### config.mk
export PLATFORM = ihp-sg13g2
export DESIGN_NAME = fetch
export DESIGN_NICKNAME = d
export VERILOG_FILES = /design/src/rtl/fetch.sv
export SDC_FILE = /design/constraint.sdc
export NUM_CORES = 1
export LEC_CHECK = 0
export BUFFER_PORTS_ARGS = -buffer_cell sg13g2_buf_4
export CAP_MARGIN = 40
export CORE_MARGIN = 20
export CORE_UTILIZATION = 30
export DETAILED_ROUTE_END_ITERATION = 10
export GPL_ROUTABILITY_DRIVEN = 0
export PLACE_DENSITY_LB_ADDON = 0.08
export SETUP_SLACK_MARGIN = 0.05
export SLEW_MARGIN = 20
export SYNTH_ARGS = -nofsm -noshare
export SYNTH_HDL_FRONTEND = slang
export SYNTH_SLANG_ARGS = --single-unit
### constraint.sdc
create_clock -name clk -period 1.6 [get_ports clk]
set_clock_uncertainty 0.1 [all_clocks]
set_input_delay 0.32 -clock clk [delete_from_list [all_inputs] [get_ports clk]]
set_output_delay 0.32 -clock clk [all_outputs]
set_load 0.1 [all_outputs]
### src/rtl/fetch.sv
// Instruction fetch stage: one outstanding request to instruction memory, delayed-branch
// redirect, exception flush with response cancel, and misaligned-fetch (AdEL) reporting.
module fetch #(
  parameter logic [31:0] RESET_PC = 32'hBFC00000
) (
  input  logic        clk,
  input  logic        resetn,
  input  logic        stall,
  input  logic        flush,
  input  logic [31:0] flush_addr,
  input  logic        branch,
  input  logic [31:0] branch_addr,
  output logic        inst_req,
  output logic [31:0] inst_addr,
  input  logic        inst_addr_ok,
  input  logic        inst_data_ok,
  input  logic [31:0] inst_rdata,
  output logic [31:0] pc,
  output logic [31:0] inst,
  output logic        valid,
  output logic        adel
);

  typedef enum logic [1:0] {StReq, StWait, StHold} state_e;

  state_e      state_q, state_d;
  logic [31:0] fetch_pc_q, fetch_pc_d;
  logic [31:0] req_pc_q, req_pc_d;
  logic [31:0] redir_addr_q, redir_addr_d;
  logic        redir_pend_q, redir_pend_d;
  logic        cancel_q, cancel_d;
  logic [31:0] pc_q, pc_d;
  logic [31:0] inst_q, inst_d;
  logic        valid_q, valid_d;
  logic        adel_q, adel_d;

  logic        misaligned;
  logic        out_busy;
  logic        accept;
  logic        branch_take;
  logic [31:0] next_pc;

  assign misaligned  = fetch_pc_q[1:0] != 2'b00;
  // A live instruction that ID has not yet taken blocks any new request.
  assign out_busy    = valid_q & stall;
  assign accept      = inst_req & inst_addr_ok;
  assign branch_take = branch & valid_q & ~stall & ~adel_q & ~flush;
  assign next_pc     = redir_pend_q ? redir_addr_q : fetch_pc_q + 32'd4;

  always_ff @(posedge clk or negedge resetn) begin
    if (!resetn) begin
      state_q <= StReq;
    end else begin
      state_q <= state_d;
    end
  end

  always_comb begin
    state_d = state_q;
    unique case (state_q)
      StReq: begin
        if (flush) begin
          if (accept) state_d = StWait;
        end else if (misaligned) begin
          if (!out_busy) state_d = StHold;
        end else if (accept) begin
          state_d = StWait;
        end
      end
      StWait: begin
        if (inst_data_ok) begin
          state_d = (flush || cancel_q || !stall) ? StReq : StHold;
        end
      end
      StHold: begin
        // An AdEL presentation is only left through a flush.
        if (flush || (!adel_q && !stall)) state_d = StReq;
      end
      default: state_d = StReq;
    endcase
  end

  always_ff @(posedge clk or negedge resetn) begin
    if (!resetn) begin
      fetch_pc_q   <= RESET_PC;
      req_pc_q     <= 32'h0;
      redir_addr_q <= 32'h0;
      redir_pend_q <= 1'b0;
      cancel_q     <= 1'b0;
      pc_q         <= 32'h0;
      inst_q       <= 32'h0;
      valid_q      <= 1'b0;
      adel_q       <= 1'b0;
    end else begin
      fetch_pc_q   <= fetch_pc_d;
      req_pc_q     <= req_pc_d;
      redir_addr_q <= redir_addr_d;
      redir_pend_q <= redir_pend_d;
      cancel_q     <= cancel_d;
      pc_q         <= pc_d;
      inst_q       <= inst_d;
      valid_q      <= valid_d;
      adel_q       <= adel_d;
    end
  end

  always_comb begin
    fetch_pc_d   = fetch_pc_q;
    req_pc_d     = req_pc_q;
    redir_addr_d = redir_addr_q;
    redir_pend_d = redir_pend_q;
    cancel_d     = cancel_q;
    pc_d         = pc_q;
    inst_d       = inst_q;
    valid_d      = valid_q;
    adel_d       = adel_q;

    if (valid_q && !stall && !adel_q) valid_d = 1'b0;
    if (accept) req_pc_d = fetch_pc_q;

    if (flush) begin
      fetch_pc_d   = flush_addr;
      redir_pend_d = 1'b0;
      valid_d      = 1'b0;
      adel_d       = 1'b0;
      // A request already in flight must have its response swallowed.
      cancel_d     = ((state_q == StReq) && accept) || ((state_q == StWait) && !inst_data_ok);
    end else begin
      unique case (state_q)
        StReq: begin
          if (misaligned) begin
            if (!out_busy) begin
              pc_d    = fetch_pc_q;
              inst_d  = 32'h0;
              valid_d = 1'b1;
              adel_d  = 1'b1;
            end
          end else if (accept) begin
            fetch_pc_d   = next_pc;
            redir_pend_d = 1'b0;
          end
        end
        StWait: begin
          if (inst_data_ok) begin
            if (cancel_q) begin
              cancel_d = 1'b0;
            end else begin
              pc_d    = req_pc_q;
              inst_d  = inst_rdata;
              valid_d = 1'b1;
              adel_d  = 1'b0;
            end
          end
        end
        default: ;
      endcase

      // Delay slot already accepted: redirect now; otherwise park the target.
      if (branch_take) begin
        if ((state_q == StWait) || accept) begin
          fetch_pc_d   = branch_addr;
          redir_pend_d = 1'b0;
        end else begin
          redir_pend_d = 1'b1;
          redir_addr_d = branch_addr;
        end
      end
    end
  end

  always_comb begin
    inst_req  = resetn && (state_q == StReq) && !misaligned && !out_busy;
    inst_addr = fetch_pc_q;
    pc        = pc_q;
    inst      = inst_q;
    valid     = valid_q;
    adel      = adel_q;
  end

endmodule

==> results.cfg, run 1 <==
[logic_synthesis]
synthXorXnorAreaFrac = 0
ys.warnings.count = 1
syn_area_mm2 = 0.0151
synth_ff_type = dfrbpq_1
netlist_instances = 894
synth_simple_gate_area_share = 0.174
ys_ff_latch = 166
yosysSeqAreaShare = 0.540
yosysUniqueCellTypes = 28
synth_comb_area_leader = simple AND/OR/NAND/NOR gates
synth_compound_area_frac = 0.167
synth_nets = 997
syn_avg_cell_area_um2 = 16.9
synth_mux_area_frac = 0.0614

[sta]
min_period_ns = 1.56
final-max-slew-violation-count = 0
clock.fmax_ghz = 0.641
worst_slew_pin_slew_ns = 0.259
tns_ns = 0
fin_crit_sh = 0.975
final_hold_viol_count = 0
drv_fanout = 1
finalSetupViolations = 0
rsz0062_at_grt = true
max_slew_margin = 0.897

[finish]
layout-drive-gt1-share = 0.265
final_common_cell = buf_4
finalNetCount = 1411
final_cell_mix = buf_4 (213), buf_1 (155), dfrbpq_1 (144)
layoutNonFillerInstCount = 1315
antenna_cells = 0
area_growth_pct = 41.9

[drt]
num_vias = 7725
vias_per_cell = 5.87
ant_nets = 0
drt_iter0_drc = 262
firstDrtPassIters = 4
drc = 0
drt_wl_total_mm = 41.8
post_drt_wl_per_cell_um = 31.8

[setup_path]
cpMostUsedCell = a221oi_1
crit_type = reg2reg
required_ns = 1.73
crit_fanout = 3
cp-end-kind = register
cp.buffers_inverters = 2
critPathMaxStageDelay_ns = 0.22
cp.arrival_ns = 1.69
cp_cell_sequence = and4_1 > nand4_1 > buf_4 > buf_16 > or3_1 > o21ai_1 > a221oi_1 > a221oi_1
slowest_stage = nand4_1
cp-start-kind = register
critical_path.top_delay_family = simple AND/OR/NAND/NOR gates

[clock_network]
htreeDepth = 5
numCtsBuffers = 49
cts_sinks = 166
cts_tree = built
path_clk_slew_ns = 0.03
cts_buffer_depth = 3
clockRootBuffer = buf_8
clkLatencyLatePin_ns = 0.37

[placement]
portBuffers = 201
place_inst = 1203
detailed_place_hpwl_mm = 33.5

[pwr]
fin_total_pwr_mw = 16.5
ir_drop_mv = 14.2
power.density_mw_per_mm2 = 770
p_leak_nw = 1880

[floorplan]
initial_utilization = 0.307
die_x_um = 264
tapCellCount = 0
die_y_um = 264
die-area_mm2 = 0.0698
core_mm2 = 0.0490
io_pins = 202
rows = 58

[grt]
grt_pass1_vias = 8496
grt.overflow.total = 0
antenna_found_initial = 0
grt_pass1_wl_mm = 61.6
grt_max_degree = 17
grtUsageTotal = 0.0782

[flow_run]
cap_violations = 0

[outcome]
violations = max-fanout violations
outcome = finished, violations left

[hold_path]
hp-class = in2reg
-- cells by family (layout without fill, tap and decap cells) --
kind of cell	after synthesis	after routing
multiplexers	51	51
AO/OA/AOI/OAI	256	256
buffers and inverters	108	529
AND/OR/NAND/NOR	313	313
flip-flops	166	166
-- report_power, final --
part	switching [mW]	internal, mW
combinational	2.84	1.40
clock	1.41	3.00
sequential	0.465	7.36
total	4.72	11.8
-- flip-flops by register name, indices dropped and copies added, names as in the netlist --
register,flops
inst,32
inst_addr,32
pc,32
redir_addr_q,32
req_pc_q,32
state_q,2
adel,1
cancel_q,1
redir_pend_q,1
valid,1
-- layer usage --
layer | vias up | GRT usage | routed length (µm)
Metal5 | - | 0 | 0
Metal4 | 0 | 0.00162 | 548
Metal3 | 83 | 0.145 | 21600
Metal2 | 3574 | 0.167 | 19600
Metal1 | 4068 | - | -
-- worst reg2reg max path: cells and delay by family (launching register included) --
family | cells | stage delay [ns]
AND/OR/NAND/NOR | 3 | 0.57
AO/OA/AOI/OAI | 3 | 0.32
buffers and inverters | 2 | 0.23
flip-flops | 1 | 0.19
-- cell type report --
cell class	count	area (µm²)
clock inverter	6	32.7
multi-input combinational	620	6190
fill	3001	27600
inverter	27	147
sequential	166	8170
timing repair buffer	444	5330
clock buffer	52	1530
-- worst paths after layout --
kind                                         start                      endpoint  slack, ns  depth (start not counted)
hold / removal                       flush_addr[7]        inst_addr[7]$_DFF_PN0_       0.02                          3
min in group asynchronous                   resetn  redir_addr_q[30]$_DFFE_PN0P_       0.20                          2
setup / recovery            inst_addr[8]$_DFF_PN0_       inst_addr[24]$_DFF_PN1_       0.04                          8
max in group asynchronous                   resetn          inst[26]$_DFFE_PN0P_       0.45                          5
setup reg to reg            inst_addr[8]$_DFF_PN0_       inst_addr[24]$_DFF_PN1_       0.04                          8
hold reg to reg            req_pc_q[1]$_DFFE_PN0P_       req_pc_q[1]$_DFFE_PN0P_       0.17                          1
-- cells in the mapped netlist, drive strengths merged, types with 16 or more instances --
cell type	instances	area [µm²]
nor2	45	327
mux2	51	925
inv	27	147
a21oi	63	572
o21ai	143	1300
and2	28	254
a221oi	21	305
a22oi	17	184
nor3	16	145
nand2	146	1060
nand2b	16	145
buf	81	735
dfrbpq	166	8130
-- timing repair --
item / 4_1_cts / 5_1_grt
hold buffers: 34 / 2
endpoints found under the hold margin: 32 / 2
gates resized for setup: 3 / 27
setup endpoints to repair: 10 / 76
setup buffers: 10 / 8
pin swaps: 7 / 16
-- through the flow --
step,worst slack [ns],util,hold slack (ns),cell area [µm²]
floorplan,-0.131,-,0.155,15200
finish,0.0395,0.436,0.0228,21400
detailed placement,-0.0852,0.386,0.166,18900
global route,-0.0299,0.436,0.000401,21400
CTS,0.0514,0.431,0.00117,21100
global placement,-0.0909,0.386,0.166,18900
No activity file was read; power rests on OpenSTA's default activity.
==> run 2: changes to the inputs <==
--- a/config.mk
+++ b/config.mk
@@ -5,12 +5,14 @@
 export SDC_FILE = /design/constraint.sdc
 export NUM_CORES = 1
 export LEC_CHECK = 0
+export ABC_AREA = 1
 export BUFFER_PORTS_ARGS = -buffer_cell sg13g2_buf_4
 export CAP_MARGIN = 40
 export CORE_MARGIN = 20
-export CORE_UTILIZATION = 30
+export CORE_UTILIZATION = 53
 export DETAILED_ROUTE_END_ITERATION = 10
 export GPL_ROUTABILITY_DRIVEN = 0
+export MAX_ROUTING_LAYER = Metal4
 export PLACE_DENSITY_LB_ADDON = 0.08
 export SETUP_SLACK_MARGIN = 0.05
 export SLEW_MARGIN = 20
==> run 2 against run 1 <==
  * The run ends with max-fanout violations, negative setup slack unresolved
  * Wire length fell by 3.2%
  * Sequential power rose by 2%
  * Non-clock buffer count fell by 2
  * Flip-flop and latch count did not move
  * Critical endpoint is now inst_addr[31]$_DFF_PN1_
==> results.cfg, run 2 <==
[drt]
drt_iter0_drc = 525
post_drt_wl_per_cell_um = 28.7
num_vias = 8513
drc = 0
firstDrtPassIters = 4
drt_wl_total_mm = 40.4
vias_per_cell = 6.05
ant_nets = 0

[logic_synthesis]
synth_common_cells = dfrbpq_1 (166), o21ai_1 (140), nand2_1 (127)
yosysSeqAreaShare = 0.545
yosys.area.top_type = dfrbpq_1
synth_nets = 1077
yosysTopAreaCellShare = 0.545
syn_avg_cell_area_um2 = 15.3
yosysUniqueCellTypes = 30
netlist_instances = 974
ys.warnings.count = 1
syn_area_mm2 = 0.0149
yosys.cell_count.top_type = dfrbpq_1
ys_ff_latch = 166
synth_area_leaders = dfrbpq_1 (54%), o21ai_1 (8.5%), a21oi_1 (6.3%), nand2_1 (6.2%), nor2_1 (4.6%)
synth_ff_type = dfrbpq_1

[placement]
placed_area_mm2 = 0.0191
portBuffers = 201
place_ws_ns = -0.303
detailed_place_hpwl_mm = 29.0

[pwr]
seqPwrFrac = 0.461
p_int_mw = 12.0
p_comb_frac = 0.283
ir_drop_mv = 10.6
power.density_mw_per_mm2 = 787
switching_share = 0.305
switchingPower_mw = 5.26
p_leak_nw = 549
clkPwrFrac = 0.256

[grt]
grt_pass1_wl_mm = 57.9
antenna_found_initial = 0
grtUsageTotal = 0.164
grt.overflow.total = 0
grt_pass1_vias = 8442
grt_max_degree = 17

[sta]
postLayoutSetupSlackWorst_ns = -0.423
finalSetupViolations = 15
drv_fanout = 1
max_slew_margin = 0.899
final-max-slew-violation-count = 0
clock.fmax_ghz = 0.494
fin_crit_sh = 1.26
final_hold_viol_count = 0
min_period_ns = 2.02
rsz0062_at_grt = true
worst_slew_pin_slew_ns = 0.254

[clock_network]
numCtsBuffers = 49
clkLatencyLatePin_ns = 0.37
cts_buffer_depth = 3
cts_sinks = 166
path_clk_slew_ns = 0.03
clockRootBuffer = buf_8
cts_tree = built
htreeDepth = 5

[setup_path]
critPathMaxStageDelay_ns = 0.19
cp-start-kind = register
cp.arrival_ns = 2.17
cp_cell_sequence = nand2_2 > nor3_2 > nand4_1 > buf_2 > nor3_2 > nand4_1 > buf_2 > buf_1 > nor3_2 > nand3_1 > buf_1 > nor2_1 > nand3_1 > nand2_1 > nand2_2 > nand2_1 > nand2_1 > nand2_1 > a21oi_1
crit_type = reg2reg
rr_startpoint = inst_addr[2]$_DFF_PN0_
cp-end-kind = register
r2r_end = inst_addr[31]$_DFF_PN1_
critical_path.top_delay_family = simple AND/OR/NAND/NOR gates
cpMostUsedCell = nand2_1
r2r_cells = 19
crit_fanout = 2
reg2reg_slack_ns = -0.42
slowest_stage = dfrbpq_2
cp.buffers_inverters = 4
required_ns = 1.75

[finish]
final_cell_area_mm2 = 0.0219
area_growth_pct = 46.7
layout-drive-gt1-share = 0.298
final_common_cell = buf_4
final_cell_mix = buf_4 (209), dfrbpq_1 (156), buf_1 (143)
finalNetCount = 1505
antenna_cells = 0
fin_util = 0.805

[floorplan]
core_mm2 = 0.0272
rows = 43
tapCellCount = 0
die_x_um = 208
die-area_mm2 = 0.0432
die_y_um = 208
initial_utilization = 0.548
io_pins = 202

[outcome]
outcome = finished, violations left
violations = max-fanout violations, negative setup slack

[hold_path]
worstHoldPathCells = 3
hold_end = inst_addr[12]$_DFF_PN0_
hp-class = in2reg
min-delay-start = flush_addr[12]

[flow_run]
cap_violations = 0
==> run 2: power groups by stage <==
stage,logic (mW),registers [mW],clock network (mW)
3_5_place_dp,4.67,7.96,0
5_1_grt,5.16,8.04,4.62
4_1_cts,4.74,7.94,4.41
2_1_floorplan,1.36,9.73,0
6_report,4.87,7.95,4.42
3_3_place_gp,4.62,7.94,0
==> run 2: how the worst max path moves through the flow <==
stage	from	end	slack, ns	cells past startpoint
3_5_place_dp	inst_addr[2]$_DFF_PN0_	inst_addr[27]$_DFF_PN1_	-0.30	14
4_1_cts	inst_addr[2]$_DFF_PN0_	inst_addr[31]$_DFF_PN1_	-0.32	15
6_report	inst_addr[2]$_DFF_PN0_	inst_addr[31]$_DFF_PN1_	-0.42	19
3_3_place_gp	inst_addr[2]$_DFF_PN0_	inst_addr[31]$_DFF_PN1_	-0.16	15
2_1_floorplan	inst_addr[2]$_DFF_PN0_	inst_addr[29]$_DFF_PN1_	-0.44	15
5_1_grt	inst_addr[2]$_DFF_PN0_	inst_addr[31]$_DFF_PN1_	-0.50	19
==> run 2: final cells by class <==
class / count / area, µm²
fill: 1044 / 5320
sequential: 166 / 8150
inverter: 129 / 742
clock inverter: 6 / 32.7
multi-input combinational: 614 / 5710
timing repair buffer: 442 / 5760
clock buffer: 51 / 1520
==> run 2: worst reg2reg max path: cells and delay by family, from the launching register on <==
kind / cells / stage delay [ns]
compound gates: 1 / 0.05
flops: 1 / 0.19
buf+inv: 4 / 0.41
simple gates: 14 / 1.16
==> run 2: through the flow <==
| stage | instances | setup TNS (ns) | hold WS [ns] | total power, mW |
|---|---|---|---|---|
| final | 1408 | -4.39 | 0.0153 | 17.2 |
| after global routing | 1408 | -5.72 | 0.000302 | 17.8 |
| after CTS | 1379 | -3.14 | 0.00116 | 17.1 |
| after detailed placement | 1297 | -3.12 | 0.172 | 12.6 |
| after global placement | 1297 | -1.41 | 0.168 | 12.6 |
| after floorplan | 974 | -8.48 | 0.155 | 11.1 |
==> run 2: repair_timing <==
action | CTS | global route
endpoints found under the hold margin | 12 | 12
pin swaps | 9 | 48
setup buffers | 16 | 23
hold buffers | 12 | 12
endpoints found under the setup margin | 21 | 135
gates resized for setup | 11 | 88
==> run 2: cells by family after synthesis <==
| family | synth area share |
|---|---|
| flip-flops | 0.545 |
| multiplexers | 0.0134 |
| AND/OR/NAND/NOR | 0.172 |
| AO/OA/AOI/OAI | 0.182 |
| buffers and inverters | 0.0881 |
==> run 2: routing by layer <==
metal   GRT usage  up-vias  wire (µm)
Metal5          -        -          0
Metal1          -     4223          -
Metal3      0.200      291      18400
Metal4    0.00280        0       1690
Metal2      0.278     3999      20300
==> run 3: changes to the inputs <==
--- a/config.mk
+++ b/config.mk
@@ -7,7 +7,7 @@
 export LEC_CHECK = 0
 export ABC_AREA = 1
 export BUFFER_PORTS_ARGS = -buffer_cell sg13g2_buf_4
-export CAP_MARGIN = 40
+export CORE_ASPECT_RATIO = 0.9
 export CORE_MARGIN = 20
 export CORE_UTILIZATION = 53
 export DETAILED_ROUTE_END_ITERATION = 10
@@ -15,6 +15,7 @@
 export MAX_ROUTING_LAYER = Metal4
 export PLACE_DENSITY_LB_ADDON = 0.08
 export SETUP_SLACK_MARGIN = 0.05
+export SKIP_LAST_GASP = 1
 export SLEW_MARGIN = 20
 export SYNTH_ARGS = -nofsm -noshare
 export SYNTH_HDL_FRONTEND = slang
==> run 3 against run 2 <==
  * The flow still finishes with violations (max-fanout violations, negative setup slack)
  * Fmax grew 2.0%
  * Die area about the same
  * Global-route usage is 0.80 points higher
  * Wire length is 4.0% higher
  * Worst setup slack improved by 0.040 ns
  * Critical endpoint is now inst_addr[26]$_DFF_PN1_
  * Largest power group unchanged
==> results.cfg, run 3 (synthesized netlist as in run 2, its figures left out) <==
[floorplan]
tapCellCount = 0
die-area_mm2 = 0.0432
core_mm2 = 0.0274
die_y_um = 199
io_pins = 202
rows = 41
initial_utilization = 0.545
die_x_um = 217

[outcome]
outcome = finished, violations left
violations = max-fanout violations, negative setup slack

[sta]
clock.fmax_ghz = 0.504
max_slew_margin = 0.891
rsz0062_at_grt = true
fin_crit_sh = 1.24
worst_slew_pin_slew_ns = 0.273
final_hold_viol_count = 0
hold_slack_ns = 0.0200
postLayoutSetupSlackWorst_ns = -0.383
drv_fanout = 1
final-max-slew-violation-count = 0
min_period_ns = 1.98
finalSetupViolations = 44

[finish]
area_growth_pct = 52.9
fill_cells = 956
antenna_cells = 0
finalNetCount = 1542
final_cell_area_mm2 = 0.0228
layout-drive-gt1-share = 0.317
final_common_cell = buf_4
final_cell_mix = buf_4 (204), dfrbpq_1 (155), buf_1 (152)

[setup_path]
cp_cell_sequence = nand2_2 > nor3_2 > nand4_1 > buf_2 > nor3_2 > nand4_1 > buf_2 > nor3_2 > nand2_2 > nor2_2 > nand2_2 > nor3_2 > nand2_1 > nand3_1 > nand2_1 > a21oi_2
critical_path.top_delay_family = simple AND/OR/NAND/NOR gates
cp-end-kind = register
crit_type = reg2reg
slowest_stage = dfrbpq_2
cpMostUsedCell = nor3_2
crit_fanout = 5
cp-start-kind = register
cp.buffers_inverters = 2
required_ns = 1.75
cp.arrival_ns = 2.13
critPathMaxStageDelay_ns = 0.19

[drt]
ant_nets = 0
drc = 0
vias_per_cell = 6.05
wl_metal2_mm = 20.5
drt_wl_total_mm = 42.0
dr_wl_metal4_mm = 2.21
firstDrtPassIters = 4
drt_iter0_drc = 578
num_vias = 8723
post_drt_wl_per_cell_um = 29.1
wl_metal3_mm = 19.3

[clock_network]
clockRootBuffer = buf_8
path_clk_slew_ns = 0.03
htreeDepth = 5
numCtsBuffers = 49
clkLatencyLatePin_ns = 0.37
cts_buffer_depth = 3
cts_tree = built
cts_sinks = 166

[placement]
place_ws_ns = -0.275
placed_area_mm2 = 0.0194
portBuffers = 201
detailed_place_hpwl_mm = 30.3

[pwr]
power.density_mw_per_mm2 = 765
p_leak_nw = 535
ir_drop_mv = 16.2

[grt]
grt_pass1_vias = 8730
grt_max_degree = 17
grt_pass1_wl_mm = 61.3
grt.overflow.total = 0
grtUsageTotal = 0.172
antenna_found_initial = 0

[hold_path]
hp-class = in2reg

[flow_run]
cap_violations = 0
## run 3: cell types whose count changed in the layout (fill, tap and decap cells not counted), sizes merged
cell	before	now
buf	469	506
dlygate4sd3	24	22
## run 3: stage by stage
step	utilization	TNS, ns	cells	power (mW)
final	0.834	-4.88	1443	17.5
after global routing	0.834	-11.25	1443	18.0
after CTS	0.796	-3.78	1425	17.2
after detailed placement	0.709	-3.43	1327	12.7
after global placement	0.709	-1.45	1326	12.6
after floorplan	-	-8.48	974	11.1
## run 3: final cells by class
| cell class | instances | area [µm²] | area share |
|---|---|---|---|
| sequential | 166 | 8150 | 0.357 |
| timing repair buffer | 479 | 6650 | 0.291 |
| multi-input combinational | 614 | 5740 | 0.252 |
| clock buffer | 49 | 1500 | 0.0659 |
| inverter | 129 | 740 | 0.0324 |
| clock inverter | 6 | 32.7 | 0.00143 |
## run 3: repair_timing
| action | CTS | global route |
|---|---|---|
| hold endpoints to repair | 18 | 4 |
| pin swaps | 19 | 26 |
| gates resized for setup | 63 | 102 |
| hold buffers | 18 | 4 |
| endpoints found under the setup margin | 82 | 146 |
| setup buffers | 36 | 27 |
## run 3: final timing paths
| check | from | endpoint | slack, ns | depth (start not counted) |
|---|---|---|---|---|
| max in group asynchronous | resetn | redir_addr_q[9]$_DFFE_PN0P_ | 0.49 | 5 |
| min reg2reg | req_pc_q[0]$_DFFE_PN0P_ | req_pc_q[0]$_DFFE_PN0P_ | 0.18 | 2 |
| min in group asynchronous | resetn | req_pc_q[22]$_DFFE_PN0P_ | 0.18 | 2 |
| max reg2reg | inst_addr[2]$_DFF_PN0_ | inst_addr[26]$_DFF_PN1_ | -0.38 | 16 |
| min | inst_rdata[24] | inst[24]$_DFFE_PN0P_ | 0.02 | 3 |
| max | inst_addr[2]$_DFF_PN0_ | inst_addr[26]$_DFF_PN1_ | -0.38 | 16 |
## run 3: per-layer routing
metal | up-vias | share of wire | GRT usage
Metal1 | 4306 | - | -
Metal2 | 4053 | 0.49 | 0.297
Metal3 | 364 | 0.46 | 0.204
Metal4 | 0 | 0.053 | 0.00323
Metal5 | - | 0 | -
## run 3: worst min-delay path: cells and delay by family
kind,cells,cell delay (ns)
AOI/OAI and AO/OA,1,0.04
buffers and inverters,1,0.06
and+or+nand+nor,1,0.04
## run 3: report_power, final
part / switching (mW) / total, mW / internal [mW]
sequential: 0.537 / 7.95 / 7.42
combinational: 3.38 / 5.13 / 1.75
clock: 1.40 / 4.38 / 2.98
